## src/rtl/pump_valve_sequencer.sv

```systemverilog
// Six-phase air-line sequencer for a three-valve peristaltic pump.
// Programmable dwell, stroke count or continuous run, direction, graceful stop.
module pump_valve_sequencer #(
  parameter int PHASE_W  = 16,
  parameter int STROKE_W = 16
) (
  input  logic                clk,
  input  logic                rst_n,
  input  logic                start,
  input  logic                stop,
  input  logic                dir,
  input  logic [PHASE_W-1:0]  phase_len,
  input  logic [STROKE_W-1:0] stroke_req,
  output logic                air_valve1,
  output logic                air_dc,
  output logic                air_valve2,
  output logic                busy,
  output logic                done,
  output logic [STROKE_W-1:0] stroke_cnt
);

  typedef enum logic [2:0] {IDLE, P0, P1, P2, P3, P4, P5} state_e;

  state_e              state_q, state_d;
  logic                dir_q, dir_d;
  logic [PHASE_W-1:0]  len_q, len_d;
  logic [STROKE_W-1:0] req_q, req_d;
  logic                stop_q, stop_d;
  logic [PHASE_W-1:0]  dwell_q, dwell_d;
  logic [STROKE_W-1:0] cnt_q, cnt_d;
  logic [2:0]          air_q, air_d;
  logic                busy_q, busy_d;
  logic                done_q, done_d;
  logic                phase_end;

  // Reverse direction mirrors the pattern by swapping the two valve lines.
  function automatic logic [2:0] pattern(input state_e s, input logic rev);
    logic [2:0] f;
    case (s)
      P0:      f = 3'b011;
      P1:      f = 3'b001;
      P2:      f = 3'b101;
      P3:      f = 3'b100;
      P4:      f = 3'b110;
      default: f = 3'b111;
    endcase
    return rev ? {f[0], f[1], f[2]} : f;
  endfunction

  assign phase_end = (dwell_q == len_q - PHASE_W'(1));

  always_comb begin
    state_d = state_q;
    dir_d   = dir_q;
    len_d   = len_q;
    req_d   = req_q;
    stop_d  = stop_q;
    dwell_d = dwell_q;
    cnt_d   = cnt_q;
    done_d  = 1'b0;
    case (state_q)
      IDLE: begin
        if (start) begin
          state_d = P0;
          dir_d   = dir;
          len_d   = (phase_len == '0) ? PHASE_W'(1) : phase_len;
          req_d   = stroke_req;
          stop_d  = stop;
          dwell_d = '0;
          cnt_d   = '0;
        end
      end
      default: begin
        if (stop) stop_d = 1'b1;
        if (!phase_end) begin
          dwell_d = dwell_q + PHASE_W'(1);
        end else begin
          dwell_d = '0;
          case (state_q)
            P0: state_d = P1;
            P1: state_d = P2;
            P2: state_d = P3;
            P3: state_d = P4;
            P4: state_d = P5;
            default: begin
              cnt_d = cnt_q + STROKE_W'(1);
              // Stop in the final cycle of P5 still ends the run at this boundary.
              if (stop_q || stop || (req_q != '0 && cnt_d == req_q)) begin
                state_d = IDLE;
                done_d  = 1'b1;
              end else begin
                state_d = P0;
              end
            end
          endcase
        end
      end
    endcase
    busy_d = (state_d != IDLE);
    air_d  = pattern(state_d, dir_d);
  end

  always_ff @(posedge clk or negedge rst_n) begin
    if (!rst_n) begin
      state_q <= IDLE;
      dir_q   <= 1'b0;
      len_q   <= PHASE_W'(1);
      req_q   <= '0;
      stop_q  <= 1'b0;
      dwell_q <= '0;
      cnt_q   <= '0;
      air_q   <= 3'b111;
      busy_q  <= 1'b0;
      done_q  <= 1'b0;
    end else begin
      state_q <= state_d;
      dir_q   <= dir_d;
      len_q   <= len_d;
      req_q   <= req_d;
      stop_q  <= stop_d;
      dwell_q <= dwell_d;
      cnt_q   <= cnt_d;
      air_q   <= air_d;
      busy_q  <= busy_d;
      done_q  <= done_d;
    end
  end

  assign air_valve1 = air_q[2];
  assign air_dc     = air_q[1];
  assign air_valve2 = air_q[0];
  assign busy       = busy_q;
  assign done       = done_q;
  assign stroke_cnt = cnt_q;

endmodule
```

## config.mk

```make
export PLATFORM = asap7
export DESIGN_NAME = pump_valve_sequencer
export DESIGN_NICKNAME = d
export VERILOG_FILES = /design/src/rtl/pump_valve_sequencer.sv
export SDC_FILE = /design/constraint.sdc
export NUM_CORES = 1
export LEC_CHECK = 0
export ABC_CLOCK_PERIOD_IN_PS = 640
export BUFFER_PORTS_ARGS = -buffer_cell BUFx2_ASAP7_75t_R
export CORE_MARGIN = 1
export CORE_UTILIZATION = 50
export CORNER = TC
export DETAILED_ROUTE_END_ITERATION = 8
export GPL_TIMING_DRIVEN = 0
export PLACE_DENSITY = 0.71
export RECOVER_POWER = 50
export SLEW_MARGIN = 10
export SYNTH_ARGS = -nofsm -noshare
export SYNTH_HDL_FRONTEND = slang
export SYNTH_SLANG_ARGS = --single-unit
```

## constraint.sdc

```tcl
# times in ps, capacitances in fF
create_clock -name clk -period 640 [get_ports clk]
set_input_delay 0 -clock clk [delete_from_list [all_inputs] [get_ports clk]]
set_output_delay 0 -clock clk [all_outputs]
set_load 2 [all_outputs]
```

==> flow_summary.json, run 1 <==
{
  "status": "finished clean",
  "rsz_0062_raised_after_global_routing": "false",
  "crit_type": "reg2reg",
  "post_synth_num_cell_types": 42,
  "fill_cells": 743,
  "synth.area.top_cells": "DFFASRHQNx1_ASAP7_75t_R, AO21x1_ASAP7_75t_R, XNOR2x2_ASAP7_75t_R",
  "wire_per_inst_um": 1.85,
  "syn_inst": 520,
  "route.vias.total": 5829,
  "io_buffers": 57,
  "grt_start_max_net_pins": 39,
  "timing.critical_path.from": "len_q[3]",
  "first_iter_violations": 75,
  "setup_tns_ps": 0,
  "cts.sinks": 74,
  "first_global_vias": 5501,
  "synth.yosys.seq_area_share_pct": 38.6,
  "yosysTopAreaCell": "DFFASRHQNx1_ASAP7_75t_R",
  "floorplan.io_pins": 58,
  "die_y_extent_um": 14.0,
  "core_area_sq_um": 142,
  "timing.final.crit_share_pct": 75.0,
  "drc": 0,
  "design.final.nets": 802,
  "routed_via_density": 6.79,
  "clk_path_buf_depth": 2,
  "gp_routability_congestion": 0.563,
  "h-tree-depth": 3,
  "drive_gt1_share_pct": 40.4,
  "firstDrtPassIters": 3,
  "worst-path-max-fanout": 10,
  "gr-usage-all-layers_pct": 10.2,
  "achievable-frequency_mhz": 2080,
  "power_per_cell_area_nw_per_um2": 4050,
  "worst_max_slew_margin_expressed_relative_to_the_limit_pct": 41.2,
  "cts_bufs_inserted": 9,
  "tritoncts": "done",
  "detail-route-antenna-nets": 0,
  "period_minus_slack_ps": 480,
  "slew_viol_final": 0,
  "timing.hold.worst.start": "stroke_req[2]",
  "dp.final_hpwl_mm": 1.12,
  "die_width_um": 14.0,
  "cts.repair.resized": 0,
  "worst_hold_path_type": "in2reg",
  "ff_latch_area_sq_um": 28.1,
  "yosysTopAreaCellShare_pct": 38.6,
  "die_area_sq_um": 197,
  "antenna_cells": 0,
  "cp.required_ps": 686,
  "critPathCaptureType": "flip-flop",
  "clock_latency_of_the_later_clocked_register_in_the_worst_skew_pair_ps": 64,
  "timing.critical_path.from_type": "flip-flop",
  "root_buffer": "BUFx4_ASAP7_75t_R",
  "path_clk_slew_ps": 24,
  "finalHoldViolations": 0,
  "post_cts.repair.setup_buffers": 0,
  "multi_input_area_sq_um": 39.6,
  "globalRoute.totalOverflow": 0,
  "area_growth_syn_to_layout_pct": 26.4,
  "ys_async_sr_fraction_pct": 100,
  "postSynth.topFlopCell": "DFFASRHQNx1_ASAP7_75t_R",
  "finalSetupViolations": 0,
  "fp-row-count": 44,
  "crit_arrival_ps": 527,
  "yosysWarnings": 1,
  "leakage_dissipation_nw": 69.3,
  "routed_wirelength_mm": 1.59,
  "avgSynthCellArea_sq_um": 0.140,
  "timing.rr.start": "len_q[3]",
  "final.setup_skew_ps": 4.62,
  "max_cap_violations": 0,
  "post_synth_instance_area_sq_um": 72.6,
  "cts-hold-fix-buffers": 103,
  "global_route_wire_length_before_repair_mm": 2.60,
  "final_util_pct": 64.4,
  "ys_ff_latch": 74,
  "max-vdd-ir-drop_v": 0.00124,
  "worst_tran_pin_value_ps": 188,
  "p_total_mw": 0.372,
  "effective_utilization_at_floorplan_pct": 51.0
}
[worst max-delay path: stages (launching register included)]
cell                     delay, ps
DFFASRHQNx1_ASAP7_75t_R         83
AND5x2_ASAP7_75t_R              51
BUFx6f_ASAP7_75t_R              24
AND4x2_ASAP7_75t_R              41
AOI211x1_ASAP7_75t_R            13
OR4x1_ASAP7_75t_R               44
OR4x1_ASAP7_75t_R               42
BUFx6f_ASAP7_75t_R              23
NOR2x1_ASAP7_75t_R              19
BUFx3_ASAP7_75t_R               31
BUFx2_ASAP7_75t_R               37
AND3x1_ASAP7_75t_R              29
AO21x1_ASAP7_75t_R              17
[layout make-up]
| type | count | share of cell area, % |
|---|---|---|
| buffer | 31 | 2.86 |
| clock buffer | 15 | 1.76 |
| clock inverter | 1 | 0.0794 |
| inverter | 51 | 2.53 |
| multi-input combinational | 363 | 43.1 |
| sequential | 74 | 30.6 |
| tap | 88 | 2.80 |
| tie | 74 | 3.53 |
| timing repair buffer | 161 | 12.8 |
[state kept, by name, indices dropped and copies added, names as in the netlist]
signal and flops:
air_q 3, req_q 16, len_q 16, done 1, stop_q 1, dwell_q 16
state_q 3, dir_q 1, busy 1, stroke_cnt 16
[worst paths after layout]
| path | to | slack, ps | cells after the start |
|---|---|---|---|
| max | stroke_cnt[11] | 160 | 12 |
| min | req_q[2] | 5 | 5 |
| max reg2reg | stroke_cnt[11] | 160 | 12 |
| min reg2reg | len_q[0] | 74 | 1 |
| max in group asynchronous | len_q[0] | 508 | 6 |
| min in group asynchronous | dwell_q[8] | 21 | 5 |
[report_power, final]
group          total (mW)  internal [mW]  switching, mW  leakage, nW
clock network      0.0923         0.0450         0.0473         2.04
registers           0.146          0.124         0.0219         12.3
logic               0.134         0.0761         0.0581         54.9
[per-stage QoR]
step | instance area, sq um | hold slack (ps) | std cells | setup WS (ps)
after detailed placement | 83.0 | 19.4 | 739 | 166
after global placement | 82.5 | 24.7 | 738 | 170
final | 91.8 | 5.42 | 858 | 160
after CTS | 92.2 | 3.41 | 858 | 163
after global routing | 91.8 | 1.45 | 858 | 147
after floorplan | 75.8 | -26.7 | 593 | 198
[routing by layer]
metal | wire (um) | GRT usage [%]
M5 | 47 | 3.06
M3 | 782 | 20.3
M2 | 618 | 24.2
M6 | 0 | 0
M4 | 139 | 2.31
M7 | 0 | 0
[kinds of logic after synthesis]
logic type,count (synthesis),share of synthesized area [%]
and+or+nand+nor,179,24.7
other,1,0.0603
AOI/OAI and AO/OA,144,21.0
buffers and inverters,82,6.81
xor gates and xnor gates,40,8.84
DFF,74,38.6
[cells in the mapped netlist, types with 13 or more instances]
cell	number
AND3x1_ASAP7_75t_R	16
AO21x1_ASAP7_75t_R	81
BUFx2_ASAP7_75t_R	22
DFFASRHQNx1_ASAP7_75t_R	74
INVx1_ASAP7_75t_R	49
NAND2x1_ASAP7_75t_R	13
NOR2x1_ASAP7_75t_R	39
OA21x2_ASAP7_75t_R	16
OAI21x1_ASAP7_75t_R	19
OR2x2_ASAP7_75t_R	14
OR3x1_ASAP7_75t_R	26
OR4x1_ASAP7_75t_R	17
XNOR2x2_ASAP7_75t_R	24
XOR2x2_ASAP7_75t_R	16
[layout by cell type, fill, tap and decap left out, types with 2 or more instances in the layout]
cell / instances
AND4x2_ASAP7_75t_R: 3
BUFx6f_ASAP7_75t_R: 4
OA31x2_ASAP7_75t_R: 2
AND3x1_ASAP7_75t_R: 16
OAI21x1_ASAP7_75t_R: 19
OR2x2_ASAP7_75t_R: 14
XNOR2x2_ASAP7_75t_R: 24
AND4x1_ASAP7_75t_R: 10
AOI211x1_ASAP7_75t_R: 2
OR5x1_ASAP7_75t_R: 4
AND5x1_ASAP7_75t_R: 10
OA211x2_ASAP7_75t_R: 3
BUFx10_ASAP7_75t_R: 2
BUFx2_ASAP7_75t_R: 187
INVx1_ASAP7_75t_R: 49
BUFx4_ASAP7_75t_R: 9
NAND2x1_ASAP7_75t_R: 13
AO21x1_ASAP7_75t_R: 81
AO31x2_ASAP7_75t_R: 2
AND5x2_ASAP7_75t_R: 2
NOR3x1_ASAP7_75t_R: 6
NAND3x1_ASAP7_75t_R: 4
AO211x2_ASAP7_75t_R: 3
INVx3_ASAP7_75t_R: 2
AND2x2_ASAP7_75t_R: 11
OR4x1_ASAP7_75t_R: 17
XOR2x2_ASAP7_75t_R: 16
OR3x1_ASAP7_75t_R: 26
BUFx3_ASAP7_75t_R: 5
AOI21x1_ASAP7_75t_R: 10
OA21x2_ASAP7_75t_R: 16
DFFASRHQNx1_ASAP7_75t_R: 74
TIEHIx1_ASAP7_75t_R: 74
NOR2x1_ASAP7_75t_R: 39
AOI22x1_ASAP7_75t_R: 2
Note: power is estimated with default switching activity, not from simulation.
==> run 2: changes to the inputs <==
ABC_CLOCK_PERIOD_IN_PS = 390   (was 640)
PLACE_DENSITY = 0.74   (was 0.71)
clock period = 390 ps   (was 640 ps; I/O delays follow)
==> flow_summary.json, run 2 (synthesized netlist as in run 1, its figures left out) <==
{
  "drc": 0,
  "core_area_sq_um": 142,
  "worst_tran_pin_value_ps": 179,
  "path_clk_slew_ps": 23,
  "leakage_dissipation_nw": 80.6,
  "area_growth_syn_to_layout_pct": 33.3,
  "design.final.nets": 845,
  "worst_path_most_repeated_cell": "BUFx6f_ASAP7_75t_R",
  "route.vias.total": 6135,
  "commonest_cells_after_routing_fill_and_taps_aside": "BUFx2_ASAP7_75t_R, AO21x1_ASAP7_75t_R, DFFASRHQNx1_ASAP7_75t_R, TIEHIx1_ASAP7_75t_R, INVx1_ASAP7_75t_R",
  "achievable-frequency_mhz": 2190,
  "timing.final.crit_share_pct": 117,
  "die_area_sq_um": 197,
  "first_global_vias": 5637,
  "fp-row-count": 44,
  "worst_max_slew_margin_expressed_relative_to_the_limit_pct": 44.1,
  "h-tree-depth": 3,
  "failing_checks": "setup timing",
  "p_total_mw": 0.637,
  "path_buf_inv": 3,
  "finish.cell_count_without_fillers": 900,
  "grt_start_max_net_pins": 39,
  "die_y_extent_um": 14.0,
  "slew_viol_final": 0,
  "tritoncts": "done",
  "timing.critical_path.from_type": "flip-flop",
  "status": "finished, violations left",
  "clock_latency_of_the_later_clocked_register_in_the_worst_skew_pair_ps": 64,
  "effective_utilization_at_floorplan_pct": 51.0,
  "firstDrtPassIters": 4,
  "worst_hold_path_type": "in2reg",
  "max-vdd-ir-drop_v": 0.00245,
  "gp_routability_congestion": 0.572,
  "cpMaxStageDelayCell": "OR5x1_ASAP7_75t_R",
  "max_cap_violations": 0,
  "layout.cell_area.non_filler_sq_um": 96.8,
  "globalRoute.totalOverflow": 0,
  "placed_standard_cell_area_sq_um": 83.3,
  "power_per_cell_area_nw_per_um2": 6590,
  "mostFrequentLayoutCell": "BUFx2_ASAP7_75t_R",
  "timing.critical_path.cells": "BUFx6f > OR5x1 > BUFx6f > XNOR2x2 > AND5x1 > AND4x1 > AND5x2 > OA31x2 > OR2x6 > INVx5 > OR4x1 > OA211x2",
  "clk_path_buf_depth": 2,
  "period_minus_slack_ps": 456,
  "cts.sinks": 74,
  "cp.required_ps": 450,
  "io_buffers": 57,
  "finalHoldViolations": 0,
  "dp.final_hpwl_mm": 1.14,
  "critPathCaptureType": "flip-flop",
  "slowest_delay_ps": 63,
  "crit_arrival_ps": 516,
  "routed_via_density": 6.82,
  "antenna_cells": 0,
  "routed_wirelength_mm": 1.72,
  "global_route_wire_length_before_repair_mm": 2.69,
  "gr-usage-all-layers_pct": 10.6,
  "detail-route-antenna-nets": 0,
  "root_buffer": "BUFx4_ASAP7_75t_R",
  "first_iter_violations": 94,
  "floorplan.io_pins": 58,
  "critical_path.top_delay_family": "simple AND/OR/NAND/NOR gates",
  "final_worst_hold_slack_ps": 2.45,
  "drive_gt1_share_pct": 44.0,
  "finalSetupViolations": 37,
  "worst-path-max-fanout": 8,
  "die_width_um": 14.0,
  "final.setup_skew_ps": 4.69,
  "cts_bufs_inserted": 9,
  "rsz_0062_raised_after_global_routing": "true",
  "crit_type": "reg2reg",
  "placed_instances": 739,
  "wire_per_inst_um": 1.92,
  "layout_setup_ws_ps": -66.1
}
-- run 2: cell count changes in the layout (fill, tap and decap cells not counted), moves of 2 or more --
cell	change
NOR2x1_ASAP7_75t_R	-2
NOR2x2_ASAP7_75t_R	+2
BUFx2_ASAP7_75t_R	-10
BUFx6f_ASAP7_75t_R	+13
NAND2x1_ASAP7_75t_R	-2
NAND2x2_ASAP7_75t_R	+2
BUFx3_ASAP7_75t_R	+36
-- run 2: per-layer routing --
metal  global-route usage (%)  routed length [um]  share of wire [%]
M3                       22.4                 893                 52
M4                       2.73                 190                 11
M6                          0                   0                  0
M2                       24.0                 603                 35
M5                       2.53                  37                2.1
M7                          0                   0                  0
-- run 2: per-stage QoR --
stage / setup slack (ps) / TNS, ps / util, %
detailed placement: -69.4 / -1478 / 58.5
global placement: -68.3 / -1332 / 58.3
global route: -70.2 / -1387 / 67.9
floorplan: -45.2 / -655 / -
CTS: -65.6 / -770 / 67.0
finish: -66.1 / -1114 / 67.9
-- run 2: final cells by class --
class	count	area, sq um
tie	74	3.24
tap	88	2.57
clock buffer	12	1.53
clock inverter	3	0.233
buffer	30	3.03
multi-input combinational	363	39.8
sequential	74	28.1
inverter	51	2.32
timing repair buffer	205	15.9
fill	673	45.7
-- run 2: path summary, 6_finish.rpt --
path,slack [ps],to,cells past startpoint,from
max,-66,air_q[0],12,stroke_cnt[2]
min,2,dwell_q[0],4,start
max reg2reg,-66,air_q[0],12,stroke_cnt[2]
min reg2reg,78,dwell_q[0],2,dwell_q[0]
max in group asynchronous,260,len_q[0],6,rst_n
min in group asynchronous,27,stroke_cnt[0],5,rst_n
-- run 2: what timing repair did --
action,in CTS,in global routing
cloned,3,1
gates resized for setup,6,12
hold buffers,102,0
endpoints found under the setup margin,37,37
hold endpoints to repair,72,0
pin swaps,18,6
setup buffers,28,14
-- run 2: worst register-to-register path, stage delays in order (launching register included) --
cell	delay, ps
DFFASRHQNx1_ASAP7_75t_R	62
BUFx6f_ASAP7_75t_R	24
OR5x1_ASAP7_75t_R	64
BUFx6f_ASAP7_75t_R	33
XNOR2x2_ASAP7_75t_R	30
AND5x1_ASAP7_75t_R	36
AND4x1_ASAP7_75t_R	34
AND5x2_ASAP7_75t_R	39
OA31x2_ASAP7_75t_R	32
OR2x6_ASAP7_75t_R	23
INVx5_ASAP7_75t_R	8
OR4x1_ASAP7_75t_R	32
OA211x2_ASAP7_75t_R	36
-- run 2: power by group --
group          leakage (nW)  internal, mW  switching [mW]
Sequential             12.3         0.203          0.0321
Combinational          66.0         0.139           0.104
Clock                  2.25        0.0768          0.0820
==> run 3: changes to the inputs <==
CORE_ASPECT_RATIO = 1.75   (was not set)
CORE_MARGIN = not set   (was 1)
==> flow_summary.json, run 3 (synthesized netlist as in run 1, its figures left out) <==
{
  "die_width_um": 11.1,
  "fp-row-count": 58,
  "cts_bufs_inserted": 9,
  "finish.cell_count_without_fillers": 935,
  "final.setup_skew_ps": 4.92,
  "root_buffer": "BUFx4_ASAP7_75t_R",
  "clock_latency_of_the_later_clocked_register_in_the_worst_skew_pair_ps": 66,
  "routed_wirelength_mm": 1.75,
  "grt_start_max_net_pins": 41,
  "path_buf_inv": 2,
  "timing.reg2reg.worst_path_depth": 11,
  "firstDrtPassIters": 4,
  "layout_setup_ws_ps": -67.5,
  "gr-usage-all-layers_pct": 10.8,
  "die_area_sq_um": 199,
  "whs_endpoint": "len_q[9]",
  "period_minus_slack_ps": 458,
  "finalSetupViolations": 38,
  "multi_input_area_sq_um": 39.9,
  "failing_checks": "setup timing",
  "wire_per_inst_um": 1.87,
  "critPathCaptureType": "flip-flop",
  "cts.sinks": 74,
  "worst-path-max-fanout": 8,
  "power_per_cell_area_nw_per_um2": 6380,
  "io_buffers": 57,
  "fill_cells": 714,
  "timing.rr.start": "stroke_cnt[3]",
  "commonest_cells_after_routing_fill_and_taps_aside": "BUFx2_ASAP7_75t_R, AO21x1_ASAP7_75t_R, DFFASRHQNx1_ASAP7_75t_R, TIEHIx1_ASAP7_75t_R, INVx1_ASAP7_75t_R",
  "dp.final_hpwl_mm": 1.24,
  "setup.reg_to_reg.worst_slack_ps": -68,
  "critical_path.top_delay_family": "simple AND/OR/NAND/NOR gates",
  "global_route_wire_length_before_repair_mm": 2.76,
  "crit_arrival_ps": 518,
  "timing.critical_path.from_type": "flip-flop",
  "mostFrequentLayoutCell": "BUFx2_ASAP7_75t_R",
  "min_delay_path_depth": 5,
  "clk_path_buf_depth": 2,
  "effective_utilization_at_floorplan_pct": 51.1,
  "globalRoute.totalOverflow": 0,
  "ff_latch_area_sq_um": 28.1,
  "path_clk_slew_ps": 29,
  "placed_instances": 767,
  "crit-reg2reg-capture": "air_q[0]",
  "first_global_vias": 5892,
  "gp_routability_congestion": 0.571,
  "cpMaxStageDelayCell": "DFFASRHQNx1_ASAP7_75t_R",
  "worst_tran_pin_value_ps": 188,
  "finalHoldViolations": 0,
  "detail-route-antenna-nets": 0,
  "floorplan.io_pins": 58,
  "cp.required_ps": 451,
  "route.vias.total": 6033,
  "leakage_dissipation_nw": 79.8,
  "p_total_mw": 0.629,
  "tritoncts": "done",
  "area_growth_syn_to_layout_pct": 35.6,
  "status": "finished, violations left",
  "final_util_pct": 69.3,
  "slowest_delay_ps": 79,
  "routed_via_density": 6.45,
  "max_cap_violations": 0,
  "crit_type": "reg2reg",
  "die_y_extent_um": 17.9,
  "max-vdd-ir-drop_v": 0.00229,
  "achievable-frequency_mhz": 2190,
  "rsz_0062_raised_after_global_routing": "true",
  "slew_viol_final": 0,
  "design.final.nets": 851,
  "drive_gt1_share_pct": 44.3,
  "timing.critical_path.cells": "OR5x1 > BUFx6f > XNOR2x2 > AND5x1 > AND4x1 > AND5x2 > OA31x2 > OR2x6 > INVx5 > OR4x1 > OA211x2",
  "timing.final.crit_share_pct": 117,
  "worst_max_slew_margin_expressed_relative_to_the_limit_pct": 41.4,
  "drc": 0,
  "antenna_cells": 0,
  "core_area_sq_um": 142,
  "h-tree-depth": 3,
  "worst_hold_path_type": "in2reg",
  "first_iter_violations": 111,
  "timing.hold.worst.start": "phase_len[9]"
}
[run 3: changes by cell type in the layout (fill, tap and decap cells not counted), moves of 2 or more]
cell                      before  now
NOR2x1_ASAP7_75t_R            37   39
BUFx2_ASAP7_75t_R            177  190
NOR2x2_ASAP7_75t_R             2    0
CKINVDCx6p67_ASAP7_75t_R       0    2
BUFx3_ASAP7_75t_R             41   34
BUFx10_ASAP7_75t_R             3    0
[run 3: tightest hold or removal path: cells and delay by family]
family / cells / cell delay, ps
buf+inv: 4 / 68
compound gates: 1 / 19
[run 3: worst max path at each step]
stage,start,end,slack (ps),cells after the start
after global routing,stroke_cnt[1],air_q[0],-73,12
after floorplan,stroke_cnt[1],air_q[0],-45,12
after global placement,len_q[3],stroke_cnt[12],-66,12
final,stroke_cnt[3],air_q[0],-68,11
after CTS,stroke_cnt[0],air_q[0],-69,12
after detailed placement,len_q[3],stroke_cnt[12],-69,12
[run 3: layout make-up]
| cell class | count | area share (%) |
|---|---|---|
| multi-input combinational | 363 | 40.5 |
| sequential | 74 | 28.5 |
| timing repair buffer | 211 | 16.5 |
| tap | 116 | 3.44 |
| tie | 74 | 3.29 |
| buffer | 30 | 3.04 |
| inverter | 51 | 2.35 |
| clock inverter | 7 | 1.39 |
| clock buffer | 9 | 0.933 |
[run 3: layer usage]
| metal | vias to the layer above | wire length (um) | GRT usage, % |
|---|---|---|---|
| M1 | 2320 | - | - |
| M2 | 3326 | 502 | 18.5 |
| M3 | 324 | 1070 | 27.3 |
| M4 | 63 | 109 | 2.05 |
| M5 | 0 | 74 | 3.81 |
| M6 | 0 | 0 | 0 |
| M7 | - | 0 | 0 |
[run 3: timing repair]
action,CTS,global route
hold buffers,113,2
hold endpoints to repair,72,2
pin swaps,11,1
setup buffers,27,9
gates resized for setup,11,3
setup endpoints to repair,39,38
cloned,2,0
[run 3: where the power goes]
part | internal, mW | leakage [nW] | switching [mW]
sequential | 0.203 | 12.3 | 0.0347
clock | 0.0535 | 1.98 | 0.0983
combinational | 0.136 | 65.5 | 0.104
total | 0.392 | 79.8 | 0.237
[run 3: metrics by stage]
step / hold slack (ps) / TNS [ps] / cell area (sq um) / worst slack [ps]
2_1_floorplan: -26.7 / -655 / 76.2 / -45.2
3_3_place_gp: 24.8 / -1512 / 83.8 / -66.2
3_5_place_dp: 17.3 / -1567 / 84.2 / -68.7
4_1_cts: 0.0167 / -1079 / 97.9 / -68.6
5_1_grt: 0.583 / -1546 / 98.5 / -72.6
6_report: 2.64 / -1172 / 98.5 / -67.5
